**src/rtl/reg_serializer.sv**
```systemverilog
// Parallel-to-serial register reader with valid/ready on both sides.
// Define REG_SERIALIZER_PARITY_EN to append an even-parity beat per word.
module reg_serializer #(
    parameter int WIDTH     = 8,
    parameter bit MSB_FIRST = 1'b1
) (
    input  logic             clk,
    input  logic             reset,
    input  logic [WIDTH-1:0] din,
    input  logic             din_valid,
    output logic             din_ready,
    output logic             sout,
    output logic             sout_valid,
    input  logic             sout_ready,
    output logic             sout_last,
    output logic             busy
);

`ifdef REG_SERIALIZER_PARITY_EN
    localparam int SW = WIDTH + 1;
`else
    localparam int SW = WIDTH;
`endif
    localparam int CW = $clog2(WIDTH + 1);
    localparam logic [CW-1:0] LOAD_CNT = CW'(SW - 1);

    typedef enum logic {
        IDLE,
        SHIFT
    } state_t;

    state_t          state, state_n;
    logic [SW-1:0]   sh, sh_n, load_vec, sh_adv;
    logic [CW-1:0]   cnt, cnt_n;
    logic            sout_n, valid_n, last_n, ready_n, busy_n;

    function automatic logic out_bit(input logic [SW-1:0] v);
        return MSB_FIRST ? v[SW-1] : v[0];
    endfunction

    // Parity rides in the shift register right behind the last data bit.
`ifdef REG_SERIALIZER_PARITY_EN
    assign load_vec = MSB_FIRST ? {din, ^din} : {^din, din};
`else
    assign load_vec = din;
`endif

    assign sh_adv = MSB_FIRST ? {sh[SW-2:0], 1'b0} : {1'b0, sh[SW-1:1]};

    always_ff @(posedge clk or negedge reset) begin
        if (!reset) begin
            state      <= IDLE;
            sh         <= '0;
            cnt        <= '0;
            sout       <= 1'b0;
            sout_valid <= 1'b0;
            sout_last  <= 1'b0;
            din_ready  <= 1'b0;
            busy       <= 1'b0;
        end else begin
            state      <= state_n;
            sh         <= sh_n;
            cnt        <= cnt_n;
            sout       <= sout_n;
            sout_valid <= valid_n;
            sout_last  <= last_n;
            din_ready  <= ready_n;
            busy       <= busy_n;
        end
    end

    always_comb begin
        state_n = state;
        sh_n    = sh;
        cnt_n   = cnt;
        sout_n  = sout;
        valid_n = sout_valid;
        last_n  = sout_last;
        ready_n = din_ready;
        busy_n  = busy;
        unique case (state)
            IDLE: begin
                ready_n = 1'b1;
                if (din_valid && din_ready) begin
                    sh_n    = load_vec;
                    cnt_n   = LOAD_CNT;
                    ready_n = 1'b0;
                    valid_n = 1'b1;
                    sout_n  = out_bit(load_vec);
                    last_n  = (LOAD_CNT == '0);
                    busy_n  = 1'b1;
                    state_n = SHIFT;
                end
            end
            SHIFT: begin
                if (sout_valid && sout_ready) begin
                    if (sout_last) begin
                        sh_n    = '0;
                        cnt_n   = '0;
                        sout_n  = 1'b0;
                        valid_n = 1'b0;
                        last_n  = 1'b0;
                        busy_n  = 1'b0;
                        ready_n = 1'b1;
                        state_n = IDLE;
                    end else if (cnt != '0) begin
                        sh_n   = sh_adv;
                        cnt_n  = cnt - CW'(1);
                        sout_n = out_bit(sh_adv);
                        last_n = (cnt == CW'(1));
                    end
                end
            end
            default: state_n = IDLE;
        endcase
    end

endmodule

```
**config.mk**
```make
export PLATFORM = ihp-sg13g2
export DESIGN_NAME = reg_serializer
export DESIGN_NICKNAME = d
export VERILOG_FILES = /design/src/rtl/reg_serializer.sv
export SDC_FILE = /design/constraint.sdc
export NUM_CORES = 1
export LEC_CHECK = 0
export BUFFER_PORTS_ARGS = -buffer_cell sg13g2_buf_2
export CAP_MARGIN = 20
export CORE_AREA = 20 20 83 86
export CTS_BUF_LIST = sg13g2_buf_4 sg13g2_buf_8
export CTS_CLUSTER_SIZE = 8
export DETAILED_ROUTE_END_ITERATION = 10
export DIE_AREA = 0 0 103 106
export GPL_ROUTABILITY_DRIVEN = 0
export PLACE_DENSITY = 0.57
export SETUP_SLACK_MARGIN = 0.3
export SLEW_MARGIN = 20
export SYNTH_ARGS = -nofsm -noshare
export SYNTH_HDL_FRONTEND = slang
export SYNTH_SLANG_ARGS = --single-unit
```
**constraint.sdc**
```tcl
create_clock -name clk -period 1.36 [get_ports clk]
set_clock_uncertainty 0.1 [all_clocks]
set_input_delay 0.136 -clock clk [delete_from_list [all_inputs] [get_ports clk]]
set_output_delay 0.136 -clock clk [all_outputs]
set_load 0.01 [all_outputs]
```
==> flow_summary.yaml, run 1 <==
status:
  status: "finished clean"
synth:
  syn_area_um2: 1453
  synth_seq_cells: 16
  synthCells: 78
  synth_cell_types: 24
  avgSynthCellArea_um2: 18.63
  synthTopCellsByArea: "dfrbpq_1, a22oi_1, a21oi_1"
  yosysWarnings: 1
  synth_top_area_cell: "dfrbpq_1"
  syn-num-nets: 90
  seq_area_frac_synth_pct: 53.95
  synth_top_area_share_pct: 53.95
drt:
  initialDrtViolationCount: 34
  finalWirelength_um: 2629
  vias_per_cell: 6.009
  wl_metal2_um: 1505
  wl_per_cell_um: 23.47
  wl_metal3_um: 1083
  firstDrtPassIters: 4
  ant_nets: 0
  drc: 0
  metal4_wirelength_um: 40
  dr_total_vias: 673
critical_path:
  required_ns: 1.33
  r2r_slack_ns: 0.31
  cp_slowest_cell: "dfrbpq_2"
  arrival_ns: 1.02
  cp_max_fo: 7
  crit_chain: "nand3b_1 -> a22oi_1 -> buf_2 -> buf_2 -> mux2_2"
  criticalPathCategory: "reg -> reg"
  end_kind: "flip-flop"
  r2r_start: "state$_DFF_PN0_"
  r2r_end: "sh[0]$_DFFE_PN0P_"
  rr_worst_depth: 5
  critPathLaunchType: "flip-flop"
  crit_path_frequent_cell: "buf_2"
  critical_path.max_stage_delay_ns: 0.21
finish:
  multiInputGateArea_um2: 551.6
  fillCellCount: 243
  layout-drive-gt1-share_pct: 33.93
  final_cell_mix: "buf_2, buf_1, dfrbpq_1, a22oi_1, a21oi_1"
  stdcell_area_um2: 1725
  num_antenna_cells: 0
  nNetsFinal: 126
  seq_area_um2: 791.1
  layout_commonest_cell: "buf_2"
  areaGrowthSynthToFinish_pct: 18.73
  fin_cells: 112
cts:
  cts_buffers: 5
  root_buffer: "buf_4"
  cts_sinks: 16
  clk_path_buf_depth: 2
  htreeDepth: 2
  clk_latency_ns: 0.18
  cts_hold_buffers: 0
  cts_tree: "built"
  clk_pin_slew_worst_paths_ns: 0.04
worst_hold_path:
  hold_end: "busy$_DFFE_PN0P_"
  hold_depth: 3
  min_from: "din_valid"
  worst_hold_path_type: "in -> reg"
power_and_ir_drop:
  ir_drop_v: 0.004460
  power_density_nw_per_um2: 1061
  seq_power_share_pct: 57.6
  p_clk_share_pct: 13.0
  leakagePower_nw: 134.4
  combPwrFrac_pct: 29.4
  power_mw: 1.830
  p_int_mw: 1.335
  p_sw_mw: 0.4953
  switching_share_pct: 27.06
die:
  die_x_um: 103
  core_area_um2: 3774
  pin_count: 17
  std_cell_rows: 16
  initial_utilization_pct: 38.51
  fp.dieArea_um2: 10920
  die_h_um: 106
  taps: 0
sta:
  fin_crit_ns: 1.053
  maxSlewHeadroom_pct: 94.02
  max_freq_ghz: 0.9499
  rsz0062_at_grt: "yes"
  slew_viol_final: 0
  drv_fanout: 0
  post-route-period-util_pct: 77.41
  setup_tns_ns: 0
  setup_viol: 0
  finalHoldViolCount: 0
  worstMarginPinSlew_ns: 0.1500
global_route:
  grt_pass1_wl_um: 4060
  grt_usage_pct: 3.612
  antenna_found_initial: 0
  grt_max_degree: 9
  grt_pass1_vias: 691
  grt-ovfl-total: 0
placement:
  dp_cells: 98
  dpl-instance-area_um2: 1566
  port_buffers: 16
  dp_hpwl_um: 1898
run:
  cap_violations: 0
metal layers:
metal | GRT usage [%] | vias to the layer above | part of all wire, %
Metal1 | - | 356 | -
Metal2 | 9.471 | 305 | 57
Metal3 | 5.563 | 12 | 41
Metal4 | 0 | 0 | 1.5
Metal5 | 0 | - | 0
how the worst max path moves through the flow:
| stage | start | end | depth (start not counted) |
|---|---|---|---|
| 4_1_cts | state$_DFF_PN0_ | sh[0]$_DFFE_PN0P_ | 5 |
| 3_3_place_gp | state$_DFF_PN0_ | sh[2]$_DFFE_PN0P_ | 5 |
| 6_report | state$_DFF_PN0_ | sh[0]$_DFFE_PN0P_ | 5 |
| 5_1_grt | state$_DFF_PN0_ | sh[0]$_DFFE_PN0P_ | 5 |
| 2_1_floorplan | state$_DFF_PN0_ | cnt[0]$_DFFE_PN0P_ | 4 |
| 3_5_place_dp | state$_DFF_PN0_ | sh[2]$_DFFE_PN0P_ | 5 |
timing repair:
item / 4_1_cts / 5_1_grt
gates resized for setup: 1 / 5
setup buffers: 4 / 5
pin swaps: 2 / 3
endpoints found under the setup margin: 10 / 10
sequential cells by signal (all words and copies together) (netlist names):
register / cells
sh: 7
cnt: 4
busy: 1
din_ready: 1
sout: 1
sout_last: 1
state: 1
stage by stage:
step | hold WS (ns) | worst slack, ns | utilization (%)
4_1_cts | 0.06201 | 0.3001 | 44.28
2_1_floorplan | 0.1330 | 0.3152 | -
5_1_grt | 0.05589 | 0.2410 | 45.72
6_report | 0.05690 | 0.3073 | 45.72
3_3_place_gp | 0.1864 | 0.2153 | 41.49
3_5_place_dp | 0.1906 | 0.1273 | 41.49
layout make-up:
cell class	count	share of cell area (%)
Inverter	5	1.682
Multi-Input combinational cell	53	31.97
Clock buffer	5	4.206
Timing Repair Buffer	33	16.30
Sequential cell	16	45.85
cells by family after synthesis:
kind of cell / share of synthesized area [%]
buf+inv: 8.866
flops: 53.95
compound gates: 18.33
simple gates: 14.86
mux: 3.996
cell usage after synthesis, drive strengths merged:
master / number
nand2b: 1
a22oi: 9
inv: 5
and2: 1
mux2: 3
nor3: 2
nand2: 4
nor2: 9
a21oi: 10
nor4: 2
buf: 4
nor2b: 2
a21o: 1
nand3: 1
nand3b: 2
o21ai: 6
dfrbpq: 16
power groups by stage:
stage	registers (mW)	clock network [mW]	logic [mW]
floorplan	1.03	0	0.423
global placement	1.05	0	0.490
detailed placement	1.05	0	0.497
CTS	1.04	0.245	0.512
global route	1.07	0.265	0.602
finish	1.05	0.238	0.538
worst max-delay path: cells and delay by family (launching register included):
| family | cells | cell delay (ns) |
|---|---|---|
| multiplexers | 1 | 0.17 |
| AO/OA/AOI/OAI | 1 | 0.10 |
| AND/OR/NAND/NOR | 1 | 0.13 |
| flip-flops | 1 | 0.21 |
| buffers and inverters | 2 | 0.22 |
(Power assumes the default switching activity.)
==> run 2: changes to the inputs <==
PLACE_DENSITY = 0.59   (was 0.57)
clock period = 0.94 ns   (was 1.36 ns; I/O delays follow)
==> run 2 against run 1 <==
Effect of this change:
- the flow now finishes with violations (negative setup slack)
- wire length up 25%
- first-iteration DRC count up 100%
- total power up 77%
- combinational power rose to 2.6 times the previous value
- worst setup slack worse by 0.51 ns
- via count up 16%
- hold slack better by 0.00055 ns
- die area unchanged
- critical path depth up 3
- register-to-register slack worse by 0.51 ns
- largest power group unchanged
- highest routed layer unchanged
==> flow_summary.yaml, run 2 (synthesis gave the netlist of run 1 again) <==
status:
  status: "finished with violations"
  failed_checks: "negative setup slack"
die:
  fp.dieArea_um2: 10920
  taps: 0
  pin_count: 17
  core_area_um2: 3774
  die_h_um: 106
  die_x_um: 103
  initial_utilization_pct: 38.51
  std_cell_rows: 16
sta:
  fin_crit_ns: 1.138
  post-route-period-util_pct: 121.1
  drv_fanout: 0
  finalHoldViolCount: 0
  worstMarginPinSlew_ns: 0.2154
  whs_ns: 0.05745
  max_freq_ghz: 0.8787
  slew_viol_final: 0
  final.setup.worst_slack_ns: -0.1980
  setup_viol: 12
  rsz0062_at_grt: "yes"
  maxSlewHeadroom_pct: 91.41
worst_hold_path:
  min_from: "din[5]"
  worst_hold_path_type: "in -> reg"
  hold_end: "sh[5]$_DFFE_PN0P_"
  hold_depth: 3
critical_path:
  crit_path_frequent_cell: "buf_1"
  end_kind: "flip-flop"
  arrival_ns: 1.11
  rr_worst_depth: 8
  r2r_start: "state$_DFF_PN0_"
  critical_path.max_stage_delay_ns: 0.21
  criticalPathCategory: "reg -> reg"
  r2r_end: "sh[3]$_DFFE_PN0P_"
  crit_chain: "buf_1 -> nor2b_2 -> a22oi_1 -> buf_2 -> buf_1 -> buf_8 -> nor2_1 -> a21oi_2"
  r2r_slack_ns: -0.20
  cp_max_fo: 8
  critPathLaunch: "state$_DFF_PN0_"
  cp_slowest_cell: "dfrbpq_2"
  critPathLaunchType: "flip-flop"
  required_ns: 0.91
drt:
  dr_total_vias: 782
  ant_nets: 0
  finalWirelength_um: 3285
  drc: 0
  wl_per_cell_um: 23.30
  vias_per_cell: 5.546
  initialDrtViolationCount: 68
  firstDrtPassIters: 4
global_route:
  grt_usage_pct: 4.499
  grt_pass1_vias: 830
  grt_pass1_wl_um: 5169
  grt_max_degree: 9
  grt-ovfl-total: 0
  antenna_found_initial: 0
finish:
  layout-drive-gt1-share_pct: 41.84
  largest_reg_flops: 7
  layout_commonest_cell: "buf_1"
  areaGrowthSynthToFinish_pct: 49.69
  top_register: "sh"
  final_cell_mix: "buf_1, buf_2, dfrbpq_1, buf_8, a22oi_1"
  top_regs: "sh: 7 flops, cnt: 4 flops"
  nNetsFinal: 152
  num_antenna_cells: 0
  stdcell_area_um2: 2175
  post-route-util_pct: 57.64
cts:
  clk_latency_ns: 0.18
  clk_path_buf_depth: 2
  clk_pin_slew_worst_paths_ns: 0.04
  cts_tree: "built"
  cts_sinks: 16
  cts_buffers: 5
  root_buffer: "buf_4"
  htreeDepth: 2
power_and_ir_drop:
  ir_drop_v: 0.01086
  leakagePower_nw: 118.8
  power_mw: 3.238
  p_sw_mw: 0.9259
  p_int_mw: 2.312
  switching_share_pct: 28.59
  seq_power_share_pct: 45.4
  p_clk_share_pct: 11.5
  combPwrFrac_pct: 43.1
  power_density_nw_per_um2: 1489
placement:
  port_buffers: 16
  dp_hpwl_um: 2208
  dpl-instance-area_um2: 1755
run:
  cap_violations: 0
[run 2: cell count changes in the layout (fill, tap and decap cells not counted)]
cell / before / now
buf_1: 13 / 27
buf_8: 0 / 11
a21oi_1: 8 / 3
a21oi_2: 2 / 7
inv_1: 4 / 7
nand2_1: 4 / 1
nand2_2: 0 / 3
dlygate4sd3_1: 0 / 1
nor3_1: 2 / 1
nor3_2: 0 / 1
nor4_1: 1 / 0
nor4_2: 1 / 2
[run 2: per-layer routing]
layer / vias to the layer above / routed length [um] / global-route usage [%]
Metal5: - / 0 / 0
Metal4: 0 / 144 / 0.3218
Metal3: 21 / 1238 / 6.485
Metal2: 345 / 1902 / 12.09
Metal1: 416 / - / -
[run 2: worst max-delay path by stage]
stage	slack (ns)	depth (start not counted)	end
4_1_cts	-0.10	7	cnt[1]$_DFFE_PN0P_
3_5_place_dp	-0.14	4	sh[0]$_DFFE_PN0P_
6_report	-0.20	8	sh[3]$_DFFE_PN0P_
2_1_floorplan	-0.09	4	cnt[0]$_DFFE_PN0P_
5_1_grt	-0.27	7	cnt[1]$_DFFE_PN0P_
3_3_place_gp	-0.11	4	sh[0]$_DFFE_PN0P_
[run 2: repair_timing]
action,CTS,global route
endpoints found under the hold margin,1,0
gates resized for setup,15,14
endpoints found under the setup margin,21,21
setup buffers,10,6
pin swaps,3,3
hold buffers,1,0
[run 2: critical path, delay by kind of cell, from the launching register on]
kind            cells  cell delay, ns
compound gates      2            0.15
buf+inv             4            0.37
simple gates        2            0.20
flops               1            0.21
[run 2: final cells by class]
type                    instances  area [um^2]
inverters                       5        29.03
fillers                       208         1598
flip-flops and latches         16        791.1
clock buffers                   5        72.58
clock inverters                 3        16.33
repair buffers                 59        658.6
multi-input cells              53        607.8
[run 2: power by group through the flow]
stage	registers (mW)	clock network [mW]	logic, mW
2_1_floorplan	1.51	0	0.671
3_3_place_gp	1.46	0	0.961
3_5_place_dp	1.46	0	0.988
4_1_cts	1.45	0.378	1.23
5_1_grt	1.50	0.410	1.51
6_report	1.47	0.371	1.40
[run 2: metrics by stage]
| step | worst slack (ns) | cells | setup TNS, ns |
|---|---|---|---|
| after floorplan | -0.08745 | 78 | -0.5503 |
| after global placement | -0.1112 | 116 | -0.7381 |
| after detailed placement | -0.1416 | 116 | -1.115 |
| after CTS | -0.1008 | 135 | -0.9286 |
| after global routing | -0.2742 | 141 | -2.575 |
| final | -0.1980 | 141 | -1.779 |
==> run 3: changes to the inputs <==
--- a/config.mk
+++ b/config.mk
@@ -10,3 +10,2 @@
 export CORE_AREA = 20 20 83 86
-export CTS_BUF_LIST = sg13g2_buf_4 sg13g2_buf_8
 export CTS_CLUSTER_SIZE = 8
==> constraint.sdc (replaced) <==
create_clock -name clk -period 0.94 [get_ports clk]
set_clock_uncertainty 0.1 [all_clocks]
set_input_delay 0.188 -clock clk [delete_from_list [all_inputs] [get_ports clk]]
set_output_delay 0.188 -clock clk [all_outputs]
set_load 0.01 [all_outputs]
==> run 3 against run 2 <==
Effect of this change:
- the run still ends with negative setup slack unresolved
- sequential share of layout area decreased by 0.38 points
- first-iteration DRC count decreased by 69%
- flip-flop and latch count unchanged
- combinational power increased by 9%
- cell area increased by 1.8%
==> flow_summary.yaml, run 3 (synthesis gave the netlist of run 1 again) <==
placement:
  dp_hpwl_um: 2059
  dpl-instance-area_um2: 1756
  port_buffers: 16
finish:
  nNetsFinal: 153
  top_regs: "sh: 7 flops, cnt: 4 flops"
  fillCellCount: 208
  layout-drive-gt1-share_pct: 50.00
  multiInputGateArea_um2: 624.2
  post-route-util_pct: 58.65
  areaGrowthSynthToFinish_pct: 52.31
  stdcell_area_um2: 2214
  top_register: "sh"
  largest_reg_flops: 7
  final_cell_mix: "buf_2, buf_1, buf_8, a22oi_1, dfrbpq_1"
  seq_area_um2: 796.5
  num_antenna_cells: 0
critical_path:
  rr_worst_depth: 4
  criticalPathCategory: "reg -> reg"
  critPathLaunchType: "flip-flop"
  required_ns: 0.92
  arrival_ns: 0.97
  cp_max_fo: 8
  cp_slowest_cell: "dfrbpq_2"
  crit_chain: "nand3b_1 -> a22oi_1 -> buf_4 -> mux2_2"
  critical_path.max_stage_delay_ns: 0.19
  end_kind: "flip-flop"
  r2r_slack_ns: -0.06
  r2r_end: "cnt[0]$_DFFE_PN0P_"
  r2r_start: "state$_DFF_PN0_"
sta:
  fin_crit_ns: 0.9971
  worstMarginPinSlew_ns: 0.1287
  finalHoldViolCount: 0
  post-route-period-util_pct: 106.1
  max_freq_ghz: 1.003
  whs_ns: 0.06899
  final.setup.worst_slack_ns: -0.05713
  slew_viol_final: 0
  rsz0062_at_grt: "yes"
  maxSlewHeadroom_pct: 94.87
  drv_fanout: 0
  setup_viol: 9
cts:
  cts_sinks: 16
  clk_path_buf_depth: 2
  cts_buffers: 5
  root_buffer: "buf_2"
  cts_tree: "built"
  clk_latency_ns: 0.19
  htreeDepth: 2
  clk_pin_slew_worst_paths_ns: 0.05
power_and_ir_drop:
  p_sw_mw: 0.9555
  p_clk_share_pct: 9.0
  power_density_nw_per_um2: 1492
  switching_share_pct: 28.93
  ir_drop_v: 0.01225
  leakagePower_nw: 115.6
  p_int_mw: 2.347
  combPwrFrac_pct: 46.1
  seq_power_share_pct: 44.8
global_route:
  grt_pass1_wl_um: 4831
  grt-ovfl-total: 0
  grt_pass1_vias: 815
  grt_usage_pct: 4.277
  grt_max_degree: 9
  antenna_found_initial: 0
drt:
  initialDrtViolationCount: 21
  firstDrtPassIters: 4
  wl_metal2_um: 1941
  dr_total_vias: 786
  finalWirelength_um: 3157
  metal4_wirelength_um: 44
  wl_metal3_um: 1170
  ant_nets: 0
  drc: 0
  vias_per_cell: 5.535
  wl_per_cell_um: 22.23
die:
  taps: 0
  fp.dieArea_um2: 10920
  core_area_um2: 3774
  die_h_um: 106
  pin_count: 17
  die_x_um: 103
  std_cell_rows: 16
  initial_utilization_pct: 38.51
status:
  status: "finished with violations"
  failed_checks: "negative setup slack"
run:
  cap_violations: 0
worst_hold_path:
  worst_hold_path_type: "in -> async"
==> run 3: metal layers <==
metal | up-vias | GRT usage (%) | share of wire, %
Metal5 | - | 0 | 0
Metal4 | 0 | 0 | 1.4
Metal3 | 10 | 5.892 | 37
Metal2 | 360 | 12.18 | 61
Metal1 | 416 | - | -
==> run 3: worst max-delay path by stage <==
stage | from | end | cells past startpoint
6_report | state$_DFF_PN0_ | cnt[0]$_DFFE_PN0P_ | 4
5_1_grt | state$_DFF_PN0_ | cnt[0]$_DFFE_PN0P_ | 4
4_1_cts | state$_DFF_PN0_ | cnt[0]$_DFFE_PN0P_ | 4
3_5_place_dp | din_valid | sh[0]$_DFFE_PN0P_ | 5
3_3_place_gp | din_valid | cnt[0]$_DFFE_PN0P_ | 5
2_1_floorplan | state$_DFF_PN0_ | cnt[0]$_DFFE_PN0P_ | 4
==> run 3: area by class of cell <==
cell class,instances,area share (%)
multi-input cells,53,28.20
repair buffers,60,30.98
inverters,5,1.803
flip-flops and latches,16,35.98
clock buffers,8,3.033
==> run 3: repair_timing <==
action                                  4_1_cts  5_1_grt
setup buffers                                12        7
endpoints found under the setup margin       21       21
hold buffers                                  0        0
pin swaps                                     4        4
gates cloned                                  0        0
resized for setup                            28       14
==> run 3: power by group through the flow <==
| stage | Clock [mW] | Combinational [mW] | Sequential (mW) |
|---|---|---|---|
| after floorplan | 0 | 0.671 | 1.51 |
| after global placement | 0 | 0.967 | 1.46 |
| after detailed placement | 0 | 0.976 | 1.46 |
| after CTS | 0.300 | 1.32 | 1.47 |
| after global routing | 0.336 | 1.65 | 1.50 |
| final | 0.299 | 1.52 | 1.48 |
==> run 3: stage by stage <==
| stage | power (mW) | instances | setup TNS (ns) | setup slack, ns |
|---|---|---|---|---|
| final | 3.303 | 142 | -0.3315 | -0.05713 |
| after global placement | 2.425 | 115 | -0.5712 | -0.08634 |
| after detailed placement | 2.439 | 115 | -0.6508 | -0.09482 |
| after CTS | 3.083 | 135 | -0.1408 | -0.02830 |
| after global routing | 3.487 | 142 | -0.8618 | -0.09152 |
| after floorplan | 2.183 | 78 | -0.5503 | -0.08745 |
==> run 3: critical path: cells and delay by family (launching register included) <==
family          cells  cell delay [ns]
mux                 1             0.18
flops               1             0.19
buf+inv             1             0.15
simple gates        1             0.13
compound gates      1             0.14
